$ cat src/rtl/muldiv_pkg.sv
// Shared encodings for the HI/LO multiply/divide unit.
package muldiv_pkg;

    typedef enum logic [1:0] {
        OP_MULT = 2'b00,
        OP_DIV  = 2'b01,
        OP_MTHI = 2'b10,
        OP_MTLO = 2'b11
    } op_t;

    typedef enum logic [1:0] {
        IDLE = 2'b00,
        MUL  = 2'b01,
        DIV  = 2'b10
    } state_t;

endpackage

$ cat src/rtl/hilo_muldiv_unit_if.sv
// Issue/readback bundle between the EX stage and the HI/LO multiply/divide unit.
interface hilo_muldiv_unit_if #(
    parameter int DATA_WIDTH = 32
);
    logic                  start;
    logic [1:0]            op;
    logic                  is_signed;
    logic [DATA_WIDTH-1:0] rs_data;
    logic [DATA_WIDTH-1:0] rt_data;
    logic                  flush;
    logic                  rd_sel;
    logic [DATA_WIDTH-1:0] rd_data;
    logic                  busy;

    modport master (
        output start, op, is_signed, rs_data, rt_data, flush, rd_sel,
        input  rd_data, busy
    );

    modport slave (
        input  start, op, is_signed, rs_data, rt_data, flush, rd_sel,
        output rd_data, busy
    );
endinterface

$ cat src/rtl/div_step.sv
// One restoring-division step: shift in the next dividend bit, trial-subtract the divisor.
module div_step #(
    parameter int DATA_WIDTH = 32
) (
    input  logic [DATA_WIDTH-1:0] rem_in,
    input  logic [DATA_WIDTH-1:0] divisor,
    input  logic                  bit_in,
    output logic [DATA_WIDTH-1:0] rem_out,
    output logic                  q_bit
);
    logic [DATA_WIDTH:0] shifted;
    logic [DATA_WIDTH:0] diff;

    // rem_in < divisor holds between steps, so diff's MSB is a clean borrow flag
    assign shifted = {rem_in, bit_in};
    assign diff    = shifted - {1'b0, divisor};
    assign q_bit   = ~diff[DATA_WIDTH];
    assign rem_out = q_bit ? diff[DATA_WIDTH-1:0] : shifted[DATA_WIDTH-1:0];
endmodule

$ cat src/rtl/hilo_muldiv_unit.sv
// Iterative MULT/DIV owning HI/LO, with single-cycle MTHI/MTLO and a busy flag for hazard stalls.
// Define MULDIV_SIGNED_EN to honour is_signed (magnitude iteration, sign fixup on completion).
module hilo_muldiv_unit
    import muldiv_pkg::*;
#(
    parameter int DATA_WIDTH = 32
) (
    input logic               clk,
    input logic               rst_n,
    hilo_muldiv_unit_if.slave bus
);
    // state | meaning
    // IDLE  | no iteration running; start (MULT/DIV/MTHI/MTLO) may be accepted
    // MUL   | shift-add multiply, one multiplier bit per cycle
    // DIV   | restoring divide, one quotient bit per cycle

    localparam int W  = DATA_WIDTH;
    localparam int CW = $clog2(W) + 1;

    state_t          state, state_nx;
    op_t             op_in;
    logic            accept, finish, last_step;
    logic            acc_mul, acc_div;
    logic [CW-1:0]   count;
    logic [2*W-1:0]  acc, acc_step, mul_next, div_next;
    logic [W:0]      mul_sum;
    logic [W-1:0]    mcand, divisor, rs_orig, hi, lo;
    logic [W-1:0]    rs_mag, rt_mag, rem_nx, res_hi, res_lo;
    logic            div_zero, q_bit;

    assign op_in   = op_t'(bus.op);
    assign acc_mul = accept && (op_in == OP_MULT);
    assign acc_div = accept && (op_in == OP_DIV);

    always_ff @(posedge clk or negedge rst_n) begin
        if (!rst_n) state <= IDLE;
        else        state <= state_nx;
    end

    always_comb begin
        state_nx  = state;
        accept    = 1'b0;
        finish    = 1'b0;
        last_step = (count == CW'(1));
        case (state)
            IDLE: accept = bus.start & ~bus.flush;
            MUL, DIV: begin
                if (bus.flush) begin
                    state_nx = IDLE;
                end else if (last_step) begin
                    state_nx = IDLE;
                    finish   = 1'b1;
                    accept   = bus.start;
                end
            end
            default: state_nx = IDLE;
        endcase
        if (accept) begin
            if (op_in == OP_MULT)     state_nx = MUL;
            else if (op_in == OP_DIV) state_nx = DIV;
        end
    end

`ifdef MULDIV_SIGNED_EN
    logic rs_neg, rt_neg, neg_res, neg_rem;

    assign rs_neg = bus.is_signed & bus.rs_data[W-1];
    assign rt_neg = bus.is_signed & bus.rt_data[W-1];
    assign rs_mag = rs_neg ? -bus.rs_data : bus.rs_data;
    assign rt_mag = rt_neg ? -bus.rt_data : bus.rt_data;

    always_ff @(posedge clk or negedge rst_n) begin
        if (!rst_n) begin
            neg_res <= 1'b0;
            neg_rem <= 1'b0;
        end else if (acc_mul || acc_div) begin
            neg_res <= rs_neg ^ rt_neg;
            neg_rem <= rs_neg;
        end
    end
`else
    logic unused_is_signed;

    assign unused_is_signed = bus.is_signed;
    assign rs_mag           = bus.rs_data;
    assign rt_mag           = bus.rt_data;
`endif

    // multiplier sits in acc's low half and is shifted out as product bits shift in
    assign mul_sum  = {1'b0, acc[2*W-1:W]} + {1'b0, (acc[0] ? mcand : {W{1'b0}})};
    assign mul_next = {mul_sum, acc[W-1:1]};

    div_step #(.DATA_WIDTH(W)) u_div_step (
        .rem_in  (acc[2*W-1:W]),
        .divisor (divisor),
        .bit_in  (acc[W-1]),
        .rem_out (rem_nx),
        .q_bit   (q_bit)
    );

    assign div_next = {rem_nx, acc[W-2:0], q_bit};
    assign acc_step = (state == MUL) ? mul_next : div_next;

    always_comb begin
        res_hi = acc_step[2*W-1:W];
        res_lo = acc_step[W-1:0];
        if (state == DIV && div_zero) begin
            res_hi = rs_orig;
            res_lo = {W{1'b1}};
        end
`ifdef MULDIV_SIGNED_EN
        else if (state == MUL && neg_res) begin
            {res_hi, res_lo} = -acc_step;
        end else if (state == DIV) begin
            if (neg_res) res_lo = -acc_step[W-1:0];
            if (neg_rem) res_hi = -acc_step[2*W-1:W];
        end
`endif
    end

    always_ff @(posedge clk or negedge rst_n) begin
        if (!rst_n) begin
            count    <= '0;
            acc      <= '0;
            mcand    <= '0;
            divisor  <= '0;
            rs_orig  <= '0;
            div_zero <= 1'b0;
            hi       <= '0;
            lo       <= '0;
        end else begin
            if (acc_mul) begin
                acc   <= {{W{1'b0}}, rt_mag};
                mcand <= rs_mag;
                count <= CW'(W);
            end else if (acc_div) begin
                acc      <= {{W{1'b0}}, rs_mag};
                divisor  <= rt_mag;
                rs_orig  <= bus.rs_data;
                div_zero <= (bus.rt_data == '0);
                count    <= CW'(W);
            end else if (state != IDLE) begin
                acc   <= acc_step;
                count <= bus.flush ? '0 : count - CW'(1);
            end
            if (finish) begin
                hi <= res_hi;
                lo <= res_lo;
            end
            // an MTHI/MTLO issued on a completion edge is younger, so it overrides
            if (accept && op_in == OP_MTHI) hi <= bus.rs_data;
            if (accept && op_in == OP_MTLO) lo <= bus.rs_data;
        end
    end

    assign bus.rd_data = bus.rd_sel ? hi : lo;
    assign bus.busy    = (state != IDLE);
endmodule
$ cat src/flat_wrapper.sv
// flat-port wrapper written by rule: the top's interface ports become plain ports
module hilo_muldiv_unit_flat import muldiv_pkg::*;
#(
    parameter int DATA_WIDTH = 32
)
  (clk, rst_n, bus_start, bus_op, bus_is_signed, bus_rs_data, bus_rt_data, bus_flush, bus_rd_sel, bus_rd_data, bus_busy);
  hilo_muldiv_unit_if #(.DATA_WIDTH(DATA_WIDTH)) bus_i ();
  input logic clk;
  input logic rst_n;
  input wire logic [$bits(bus_i.start)-1:0] bus_start;
  input wire logic [$bits(bus_i.op)-1:0] bus_op;
  input wire logic [$bits(bus_i.is_signed)-1:0] bus_is_signed;
  input wire logic [$bits(bus_i.rs_data)-1:0] bus_rs_data;
  input wire logic [$bits(bus_i.rt_data)-1:0] bus_rt_data;
  input wire logic [$bits(bus_i.flush)-1:0] bus_flush;
  input wire logic [$bits(bus_i.rd_sel)-1:0] bus_rd_sel;
  output wire logic [$bits(bus_i.rd_data)-1:0] bus_rd_data;
  output wire logic [$bits(bus_i.busy)-1:0] bus_busy;
  assign bus_i.start = bus_start;
  assign bus_i.op = bus_op;
  assign bus_i.is_signed = bus_is_signed;
  assign bus_i.rs_data = bus_rs_data;
  assign bus_i.rt_data = bus_rt_data;
  assign bus_i.flush = bus_flush;
  assign bus_i.rd_sel = bus_rd_sel;
  assign bus_rd_data = bus_i.rd_data;
  assign bus_busy = bus_i.busy;
  hilo_muldiv_unit #(.DATA_WIDTH(DATA_WIDTH)) u_core (.clk(clk), .rst_n(rst_n), .bus(bus_i));
endmodule
$ cat config.mk
export PLATFORM = ihp-sg13g2
export DESIGN_NAME = hilo_muldiv_unit_flat
export DESIGN_NICKNAME = d
export VERILOG_FILES = /design/src/rtl/muldiv_pkg.sv /design/src/rtl/hilo_muldiv_unit_if.sv /design/src/rtl/div_step.sv /design/src/rtl/hilo_muldiv_unit.sv /design/src/flat_wrapper.sv
export SDC_FILE = /design/constraint.sdc
export NUM_CORES = 1
export LEC_CHECK = 0
export ABC_AREA = 1
export BUFFER_PORTS_ARGS = -buffer_cell sg13g2_buf_4
export CAP_MARGIN = 20
export CORE_ASPECT_RATIO = 0.5
export CORE_MARGIN = 20
export CORE_UTILIZATION = 51
export CTS_BUF_LIST = sg13g2_buf_2
export CTS_CLUSTER_DIAMETER = 200
export CTS_CLUSTER_SIZE = 4
export DETAILED_ROUTE_END_ITERATION = 6
export PLACE_DENSITY = 0.67
export SETUP_SLACK_MARGIN = 0.5
export SKIP_CTS_REPAIR_TIMING = 1
export SLEW_MARGIN = 25
export SYNTH_ARGS = -nofsm -noshare
export SYNTH_HDL_FRONTEND = slang
export SYNTH_SLANG_ARGS = --single-unit
$ cat constraint.sdc
create_clock -name clk -period 7.9 [get_ports clk]
set_input_delay 1.58 -clock clk [delete_from_list [all_inputs] [get_ports clk]]
set_output_delay 1.58 -clock clk [all_outputs]
set_load 0.02 [all_outputs]
# After elaboration in Yosys (flattened, before gate mapping)
# Index checks and enable logic that the tools add are counted.
# W data, S select, Z words.
dict set report totals {
  regBits 233
  latch_bits 0
  ramBits 0
  romBits 0
  in_bits 72
  out_inout_bits 33
  wordCells 65
  n_memories 0
}
dict set report op_classes {
  n_addsub 3
  n_mul 0
  div_mod_pow 0
  n_lt_le_gt_ge 0
  n_eq_ne 6
  n_shift 0
  n_mux 29
  bitwise_logic 4
  n_reduce_logical 14
}
# cell n
set op_table {}
lappend op_table {{$mux W32} 9}
lappend op_table {{$mux W64} 4}
lappend op_table {{$add A32 B32 Y33} 1}
lappend op_table {{$sub A33 B32 Y33} 1}
lappend op_table {{$logic_not A32 Y1} 1}
lappend op_table {{$mux W6} 4}
lappend op_table {{$mux W2} 5}
lappend op_table {{$eq A2 B2 Y1 const B} 3}
lappend op_table {{$eq A6 B1 Y1 const B} 1}
lappend op_table {{$reduce_bool A2 Y1} 3}
lappend op_table {{$sub A6 B1 Y6 const B} 1}
lappend op_table {{$logic_and A1 B1 Y1} 5}
lappend op_table {{$mux W1} 5}
lappend op_table {{$eq A2 B1 Y1 const B} 2}
lappend op_table {{$logic_not A2 Y1} 2}
lappend op_table {{$pmux W2 S2} 1}
lappend op_table {{$not A1 Y1} 3}
lappend op_table {{$reduce_bool A3 Y1} 1}
lappend op_table {{$pmux W1 S2} 1}
lappend op_table {{$reduce_and A2 Y1} 1}
lappend op_table {{$reduce_or A2 Y1} 1}
lappend op_table {{$and A1 B1 Y1} 1}

# Depth between registers and ports, before layout
# Gate-level depths: netlist (run 1).
dict set report logic_depth {
  depth_word 7
  depth_mapped 42
  ltp_nobuf 41
}

# Hierarchy
# A second synthesis (run 1) with hierarchy kept.
dict set report hier_totals {
  hier_cells 2019
  area_unflattened_um2 26952.1
}
# module instances cells_per_inst area_each_um2 seq_area_each_um2
set by_module_without_submodules {}
lappend by_module_without_submodules {hilo_muldiv_unit 1 1667 23643.1 11414.4}
lappend by_module_without_submodules {div_step 1 352 3309.0 0.0}

# Worst setup path after synthesis (run 1)
# Ideal clock, no wire load.
dict set report synth_path {
  path_type {input -> output}
  startpoint {in bus_rd_sel}
  endpoint {out bus_rd_data[10]}
  t_arrival_ns 2.076
  required_ns 6.320
  setup_slack_ns 4.244
  stages 3
  n_path_buf 2
  path_cell_list {buf_1 -> buf_1 -> o21ai_1}
}
dict set report synth_between {
  elab_chain_len 1
}
# element line_no
set synth_rtl {}
lappend synth_rtl {{from (decl)} flat_wrapper.sv:16} ;# input wire logic [$bits(bus_i.rd_sel)-1:0] bus_rd_sel;
lappend synth_rtl {{$mux W32} hilo_muldiv_unit.sv:156} ;# assign bus.rd_data = bus.rd_sel ? hi : lo;
lappend synth_rtl {{to (decl)} flat_wrapper.sv:17} ;# output wire logic [$bits(bus_i.rd_data)-1:0] bus_rd_data;
# Every way passes these cells.

# Worst setup path in the final report (run 1)
# Same ends and word-level chain as after synthesis.

==> results_dict.tcl, run 1 <==
set metrics [dict create \
    num_rows 43 \
    layout.cells.non_filler 2247 \
    clkTransAtPathRegs_ps 50 \
    die_x_um 374 \
    grt_pass1_vias 14505 \
    hold_viol 0 \
    tightestPinTransition_ps 538 \
    cts.sinks 233 \
    grt_max_degree 17 \
    place_inst 2164 \
    vias 14283 \
    end_kind "output pin" \
    cp.required_ps 6320 \
    syn-num-nets 2098 \
    cts_tree "done" \
    initialDrtViolationCount 810 \
    start_util_pct 52.4 \
    power_density_mw_per_mm2 170 \
    ys_ff_latch 233 \
    taps 0 \
    cp_data_arrival_time_ps 2850 \
    die_area_mm2 0.0774 \
    crit_fanout 8 \
    gr-total-overflow 0 \
    rsz0062_at_grt "false" \
    yosys_warnings 1 \
    cap_violations 0 \
    ys.flop_type "dfrbpq_1" \
    skew_ps 30.9 \
    drc 0 \
    timing.final.crit_period_ps 4430 \
    cts-root-buf "buf_2" \
    io_pins 105 \
    drv_fanout 1 \
    core_area_mm2 0.0542 \
    synth_top_cell_by_area "dfrbpq_1" \
    post-route-period-util_pct 56.1 \
    routedWlPerCell_um 28.1 \
    cts.path.max_buffers 3 \
    synth_seq_area_share_pct 40.2 \
    fin_nets 2314 \
    syn_area_mm2 0.0284 \
    drtPass1Iterations 5 \
    gp_congestion 0.488 \
    vias_per_cell 6.36 \
    post-dp-hpwl_um 49800 \
    fin_setup_tns_ps 0 \
    startpoint_type "input pin" \
    synth_cell_types 34 \
    violations "fanout limit" \
    antenna_found_initial 0 \
    worstHoldPathType "register to register" \
    synth_area_leaders "dfrbpq_1 (40%), nand2_1 (9.2%), o21ai_1 (8.9%)" \
    synth.most_common_cell "nand2_1" \
    drive_gt1_share_pct 12.7 \
    synth_top_area_share_pct 40.2 \
    slew-limit-headroom_pct 78.5 \
    avgSynthCellArea_um2 14.0 \
    layout-area-overhead-vs-synth_pct 2.13 \
    slew_viol_final 0 \
    status "finished with violations" \
    grt.total_usage_pct 10.6 \
    ant_nets 0 \
    timing.fmax_mhz 226 \
    grt_pass1_wl_um 96600 \
    synthCells 2026 \
    p_total_w 0.00493 \
    finalSetupViolCount 0 \
    postRouteWirelength_um 63200 \
    peakVddDrop_mv 5.06 \
    die_height_um 207 \
    cts_buffers 76 \
    antenna_cells 0 \
    synth_common_cells "nand2_1 (360), o21ai_1 (279), inv_1 (239)" \
    port_buffers 103 \
    clk_latency_ps 520 \
    h-tree-depth 4 \
    p_leak_nw 1690 \
    worstSetupPathType "input pin to output pin" \
]
[sequential cells by signal (all words and copies together) (netlist names), 2 cells and up]
name / flops
u_core.hi: 32
u_core.acc: 64
u_core.mcand: 32
u_core.divisor: 32
u_core.rs_orig: 32
u_core.lo: 32
u_core.state: 2
u_core.count: 6
[cell type report]
type                            count  area [µm²]
Clock buffer                       81         735
Clock inverter                      2        12.7
Fill cell                        3213       25200
Inverter                          274        1610
Multi-Input combinational cell   1376       12500
Sequential cell                   233       11400
Timing Repair Buffer              281        2790
[critical path, cell delays in order]
cell	delay (ps)
buf_4	80
buf_1	150
buf_1	210
buf_1	200
buf_1	200
buf_1	160
nand2_1	80
o21ai_1	60
buf_4	130
[metal layers]
layer   vias to the layer above  GRT usage (%)  wire [µm]
Metal5                        -              0         35
Metal4                        6         0.0666       2680
Metal3                      412           19.4      31200
Metal2                     6588           23.3      29300
Metal1                     7277              -          -
[cell families after synthesis]
logic type                Yosys count  share of synthesized area, %
xor gates and xnor gates           37                          1.89
DFF                               233                          40.2
buffers and inverters             417                          16.0
and+or+nand+nor                   782                          22.6
muxes                               3                         0.192
AOI/OAI and AO/OA                 554                          19.2
[final timing paths]
path                                         start                 end  slack (ps)  depth (start not counted)
worst max-delay path                    bus_rd_sel     bus_rd_data[10]        3470                          9
worst min-delay path            u_core.rs_orig[26]  u_core.rs_orig[26]         300                          2
worst max register to register      u_core.acc[31]        u_core.hi[8]        3530                         40
worst min register to register  u_core.rs_orig[26]  u_core.rs_orig[26]         300                          2
max in group asynchronous                    rst_n       u_core.hi[28]        5260                          6
min in group asynchronous                    rst_n       u_core.lo[11]        1290                          1
[per-stage QoR]
step / cell area (µm²) / hold WS, ps / setup slack (ps) / utilization [%]
2_1_floorplan: 28400 / 270 / 4240 / -
3_3_place_gp: 28300 / 281 / 3500 / 52.2
3_5_place_dp: 28300 / 285 / 3470 / 52.2
4_1_cts: 29000 / 299 / 3470 / 53.5
5_1_grt: 29000 / 315 / 3130 / 53.5
6_report: 29000 / 302 / 3470 / 53.5
[where the power goes]
group          internal, W  switching, W  total [W]
Combinational     0.000770       0.00123    0.00200
Clock             0.000202      0.000312   0.000515
Sequential         0.00222      0.000182    0.00241
Total              0.00320       0.00173    0.00493
[cell usage in the layout (no fill, tap or decap), types with 81 or more instances in the layout]
cell type / n
nand3_1: 110
o21ai_1: 279
inv_1: 240
a22oi_1: 83
buf_2: 81
buf_1: 178
dfrbpq_1: 233
a21oi_1: 128
nand2_1: 360
nor2_1: 111
buf_4: 103
No activity file was read; power rests on OpenSTA's default activity.
==> run 2, diff against run 1 <==
Settings changed: PLACE_DENSITY 0.67 to 0.7.
Clock period 7.9 ns to 3.85 ns, I/O delays scaled along.
==> run 2 against run 1 <==
Net effect:
- the run still ends with fanout limit unresolved
- global-route usage fell by 0.14 points
- worst setup slack got worse by 3300 ps
- first-iteration DRC count rose by 5.6%
- utilization rose by 2.0 points
- critical path type is now register to register
==> results_dict.tcl, run 2 (synthesis gave the netlist of run 1 again) <==
set metrics [dict create \
    status "finished with violations" \
    violations "fanout limit" \
    die_x_um 374 \
    num_rows 43 \
    p_sw_share_pct 34.9 \
    hold_ws_ps 299 \
    vias 14597 \
    timing.final.crit_period_ps 3670 \
    largest_register_ffs 64 \
    fin_util_pct 55.6 \
    grt_pass1_wl_um 95700 \
    gr-total-overflow 0 \
    timing.fmax_mhz 273 \
    antenna_found_initial 0 \
    worstSetupPathType "register to register" \
    finalSetupViolCount 0 \
    cp_slowest_cell "dfrbpq_2" \
    start_util_pct 52.4 \
    cpMostUsedCell "nand2_2" \
    core_area_mm2 0.0542 \
    cts_tree "done" \
    regMostFlops "u_core.acc" \
    port_buffers 103 \
    cp.required_ps 4230 \
    startpoint_type "register" \
    postRouteWirelength_um 63900 \
    final.fill_count 3186 \
    grt.total_usage_pct 10.5 \
    seq_area_mm2 0.0114 \
    rsz0062_at_grt "true" \
    wl_metal2_um 30600 \
    end_kind "register" \
    cts.sinks 233 \
    gp_congestion 0.508 \
    peakVddDrop_mv 6.47 \
    power_density_mw_per_mm2 357 \
    drtPass1Iterations 5 \
    p_clk_share_pct 9.9 \
    fin_nets 2402 \
    cp_data_arrival_time_ps 4050 \
    post-route-period-util_pct 95.3 \
    place_inst 2183 \
    crit_fanout 6 \
    preCtsSetupSlack_ps 71.3 \
    antenna_cells 0 \
    taps 0 \
    clkTransAtPathRegs_ps 60 \
    dr_wl_metal3_um 30400 \
    metal4WireLength_um 2840 \
    hold_viol 0 \
    grt_max_degree 17 \
    routedWlPerCell_um 27.4 \
    drv_fanout 1 \
    initialDrtViolationCount 855 \
    tightestPinTransition_ps 557 \
    vias_per_cell 6.25 \
    h-tree-depth 4 \
    grtUsagemetal4_pct 0.172 \
    slowest_delay_ps 260 \
    cap_violations 0 \
    worstHoldPathType "register to register" \
    slew-limit-headroom_pct 77.8 \
    die_area_mm2 0.0774 \
    power.share.sequential_pct 45.8 \
    final_cell_mix "nand2_1 (329), o21ai_1 (279), inv_1 (238), buf_1 (238), dfrbpq_1 (228)" \
    cts-root-buf "buf_2" \
    p_leak_nw 1640 \
    die_height_um 207 \
    io_pins 105 \
    clk_latency_ps 540 \
    grtUsagemetal3_pct 18.9 \
    p_int_w 0.00700 \
    final_cell_area_mm2 0.0301 \
    cts_buffers 76 \
    ant_nets 0 \
    multiInputGateArea_mm2 0.0126 \
    grt_use_metal2_pct 23.3 \
    drc 0 \
    layout.cells.non_filler 2335 \
    setup_ws_ps 182 \
    drive_gt1_share_pct 15.4 \
    grt_pass1_vias 14415 \
    top_usage_layer "Metal2" \
    final_common_cell "nand2_1" \
    power.share.combinational_pct 44.3 \
    cts.path.max_buffers 3 \
    slew_viol_final 0 \
    layout-area-overhead-vs-synth_pct 6.03 \
    skew_ps 46.0 \
    switchingPower_w 0.00375 \
    post-dp-hpwl_um 49700 \
    dpl_cell_area_mm2 0.0285 \
]
run 2: worst max-delay path, delay by kind of cell, from the launching register on:
kind,cells,cell delay (ps)
AO/OA/AOI/OAI,2,270
AND/OR/NAND/NOR,34,2930
buffers and inverters,2,80
flip-flops,1,260
run 2: worst paths after layout:
kind                       cells past startpoint            endpoint  slack (ps)                from
max                                           38       u_core.hi[31]         180       u_core.acc[0]
min                                            2  u_core.rs_orig[20]         300  u_core.rs_orig[20]
max reg2reg                                   38       u_core.hi[31]         180       u_core.acc[0]
min reg2reg                                    2  u_core.rs_orig[20]         300  u_core.rs_orig[20]
max in group asynchronous                      5   u_core.divisor[2]        2320               rst_n
min in group asynchronous                      1       u_core.lo[14]         480               rst_n
run 2: through the flow:
| stage | power [W] | setup TNS (ps) |
|---|---|---|
| after floorplan | 0.00838 | 0 |
| after global placement | 0.00904 | 0 |
| after detailed placement | 0.00911 | 0 |
| after CTS | 0.0101 | 0 |
| after global routing | 0.0114 | -4300 |
| final | 0.0108 | 0 |
run 2: per-layer routing:
layer,vias up,part of all wire (%)
Metal1,7450,-
Metal2,6712,48
Metal3,420,48
Metal4,15,4.4
Metal5,-,0.16
run 2: area by class of cell:
type	instances	area share [%]
Clock buffer	81	2.44
Clock inverter	2	0.0421
Inverter	274	5.35
Multi-Input combinational cell	1376	41.9
Sequential cell	233	37.9
Timing Repair Buffer	369	12.4
run 2: power groups by stage:
| stage | clock network (W) | registers [W] | logic [W] |
|---|---|---|---|
| global route | 0.00117 | 0.00499 | 0.00522 |
| global placement | 0 | 0.00496 | 0.00408 |
| floorplan | 0 | 0.00483 | 0.00355 |
| detailed placement | 0 | 0.00497 | 0.00414 |
| CTS | 0.00105 | 0.00492 | 0.00417 |
| finish | 0.00106 | 0.00493 | 0.00476 |
==> run 3, diff against run 2 <==
Settings changed: BUFFER_PORTS_ARGS -buffer_cell sg13g2_buf_4 to not set, DONT_BUFFER_PORTS set to 1, PLACE_DENSITY 0.7 to 0.68.
==> run 3 against run 2 <==
Net effect:
- sequential cell count did not move
- global-route usage fell by 0.30 points
- cell area fell by 6.4%
- highest routed layer is now Metal4
- routed wire length fell by 1.2%
- the flow finishes with violations (fanout limit, setup timing)
- register-to-register slack got worse by 190 ps
- first-iteration DRC count fell by 7.7%
- non-clock buffer count fell by 126
- fmax fell by 4.9%
- via count fell by 2.5%
- power fell by 4.1%
==> results_dict.tcl, run 3 (synthesis gave the netlist of run 1 again) <==
set metrics [dict create \
    status "finished with violations" \
    violations "fanout limit, setup timing" \
    hold_ws_ps 298 \
    grt_pass1_vias 13798 \
    skew_ps 46.1 \
    dpl_cell_area_mm2 0.0266 \
    seq_area_mm2 0.0114 \
    io_pins 105 \
    vias_per_cell 6.44 \
    die_height_um 207 \
    p_int_w 0.00671 \
    finalSetupViolCount 1 \
    crit_family "buffers and inverters" \
    start_util_pct 52.4 \
    cts.path.max_buffers 3 \
    worstSetupPathType "register to register" \
    drtPass1Iterations 5 \
    core_area_mm2 0.0542 \
    p_sw_share_pct 35.0 \
    final_common_cell "nand2_1" \
    peakVddDrop_mv 7.78 \
    postRouteWirelength_um 63100 \
    final_cell_mix "nand2_1 (347), o21ai_1 (279), inv_1 (238)" \
    slew_viol_final 0 \
    final.fill_count 3231 \
    startpoint_type "register" \
    multiInputGateArea_mm2 0.0125 \
    crit_fanout 3 \
    h-tree-depth 4 \
    fin_util_pct 52.0 \
    power.share.combinational_pct 41.9 \
    cts.sinks 233 \
    cp_data_arrival_time_ps 4240 \
    timing.fmax_mhz 259 \
    largest_register_ffs 64 \
    clk_latency_ps 530 \
    end_kind "register" \
    antenna_cells 0 \
    die_x_um 374 \
    gp_congestion 0.494 \
    layout-area-overhead-vs-synth_pct -0.766 \
    setup_ws_ps -5.51 \
    taps 0 \
    routedWlPerCell_um 28.6 \
    slew-limit-headroom_pct 74.2 \
    layout.cells.non_filler 2209 \
    cpMostUsedCell "buf_1" \
    vias 14231 \
    regMostFlops "u_core.acc" \
    cts_tree "done" \
    cp_num_buf_inv 26 \
    cap_violations 0 \
    rsz0062_at_grt "true" \
    drive_gt1_share_pct 9.87 \
    port_buffers 0 \
    power.share.sequential_pct 47.9 \
    p_leak_nw 1730 \
    gr-total-overflow 0 \
    grt_max_degree 234 \
    timing.final.crit_period_ps 3860 \
    grt_pass1_wl_um 92200 \
    place_inst 2029 \
    post-route-period-util_pct 100 \
    final_cell_area_mm2 0.0282 \
    cts-root-buf "buf_2" \
    initialDrtViolationCount 789 \
    cp.required_ps 4230 \
    slowest_delay_ps 220 \
    antenna_found_initial 0 \
    post-dp-hpwl_um 46600 \
    clkTransAtPathRegs_ps 50 \
    grt.total_usage_pct 10.2 \
    fin_setup_tns_ps -5.51 \
    power_density_mw_per_mm2 366 \
    p_clk_share_pct 10.3 \
    cp_slowest_cell "dfrbpq_2" \
    fin_nets 2276 \
    num_rows 43 \
    die_area_mm2 0.0774 \
    drc 0 \
    tightestPinTransition_ps 647 \
    hold_viol 0 \
    switchingPower_w 0.00361 \
    ant_nets 0 \
    cts_buffers 76 \
    worstHoldPathType "register to register" \
    drv_fanout 1 \
]
## run 3: cell type report
| type | instances | share of cell area [%] |
|---|---|---|
| multi-input cells | 1376 | 44.5 |
| flip-flops and latches | 233 | 40.5 |
| repair buffers | 243 | 6.66 |
| inverters | 274 | 5.72 |
| clock buffers | 81 | 2.61 |
| clock inverters | 2 | 0.0450 |
## run 3: final timing paths
check,slack (ps),depth (start not counted),startpoint,to
worst max-delay path,-6,46,u_core.acc[32],u_core.hi[14]
worst min-delay path,300,2,u_core.rs_orig[20],u_core.rs_orig[20]
worst max register to register,-6,46,u_core.acc[32],u_core.hi[14]
worst min register to register,300,2,u_core.rs_orig[20],u_core.rs_orig[20]
max in group asynchronous,3250,0,rst_n,u_core.hi[1]
min in group asynchronous,410,0,rst_n,u_core.hi[11]
## run 3: routing by layer
metal	global-route usage, %	routed length [µm]	vias up
Metal5	0	0	-
Metal3	18.7	30500	398
Metal1	-	-	7176
Metal2	22.4	30100	6657
Metal4	0	2410	0
## run 3: worst min-delay path: cells and delay by family (launching register included)
family	cells	cell delay [ps]
compound gates	1	50
buf+inv	1	40
flops	1	180
## run 3: power by group through the flow
| stage | Combinational, W | Clock [W] | Sequential (W) |
|---|---|---|---|
| finish | 0.00432 | 0.00106 | 0.00494 |
| global route | 0.00479 | 0.00116 | 0.00500 |
| CTS | 0.00384 | 0.00105 | 0.00493 |
| detailed placement | 0.00382 | 0 | 0.00498 |
| global placement | 0.00376 | 0 | 0.00496 |
| floorplan | 0.00355 | 0 | 0.00483 |
## run 3: per-stage QoR
stage          total power (W)  worst slack [ps]
2_1_floorplan          0.00838               919
3_3_place_gp           0.00872               157
3_5_place_dp           0.00880              69.0
4_1_cts                0.00982              17.6
5_1_grt                 0.0110              -325
6_report                0.0103             -5.51
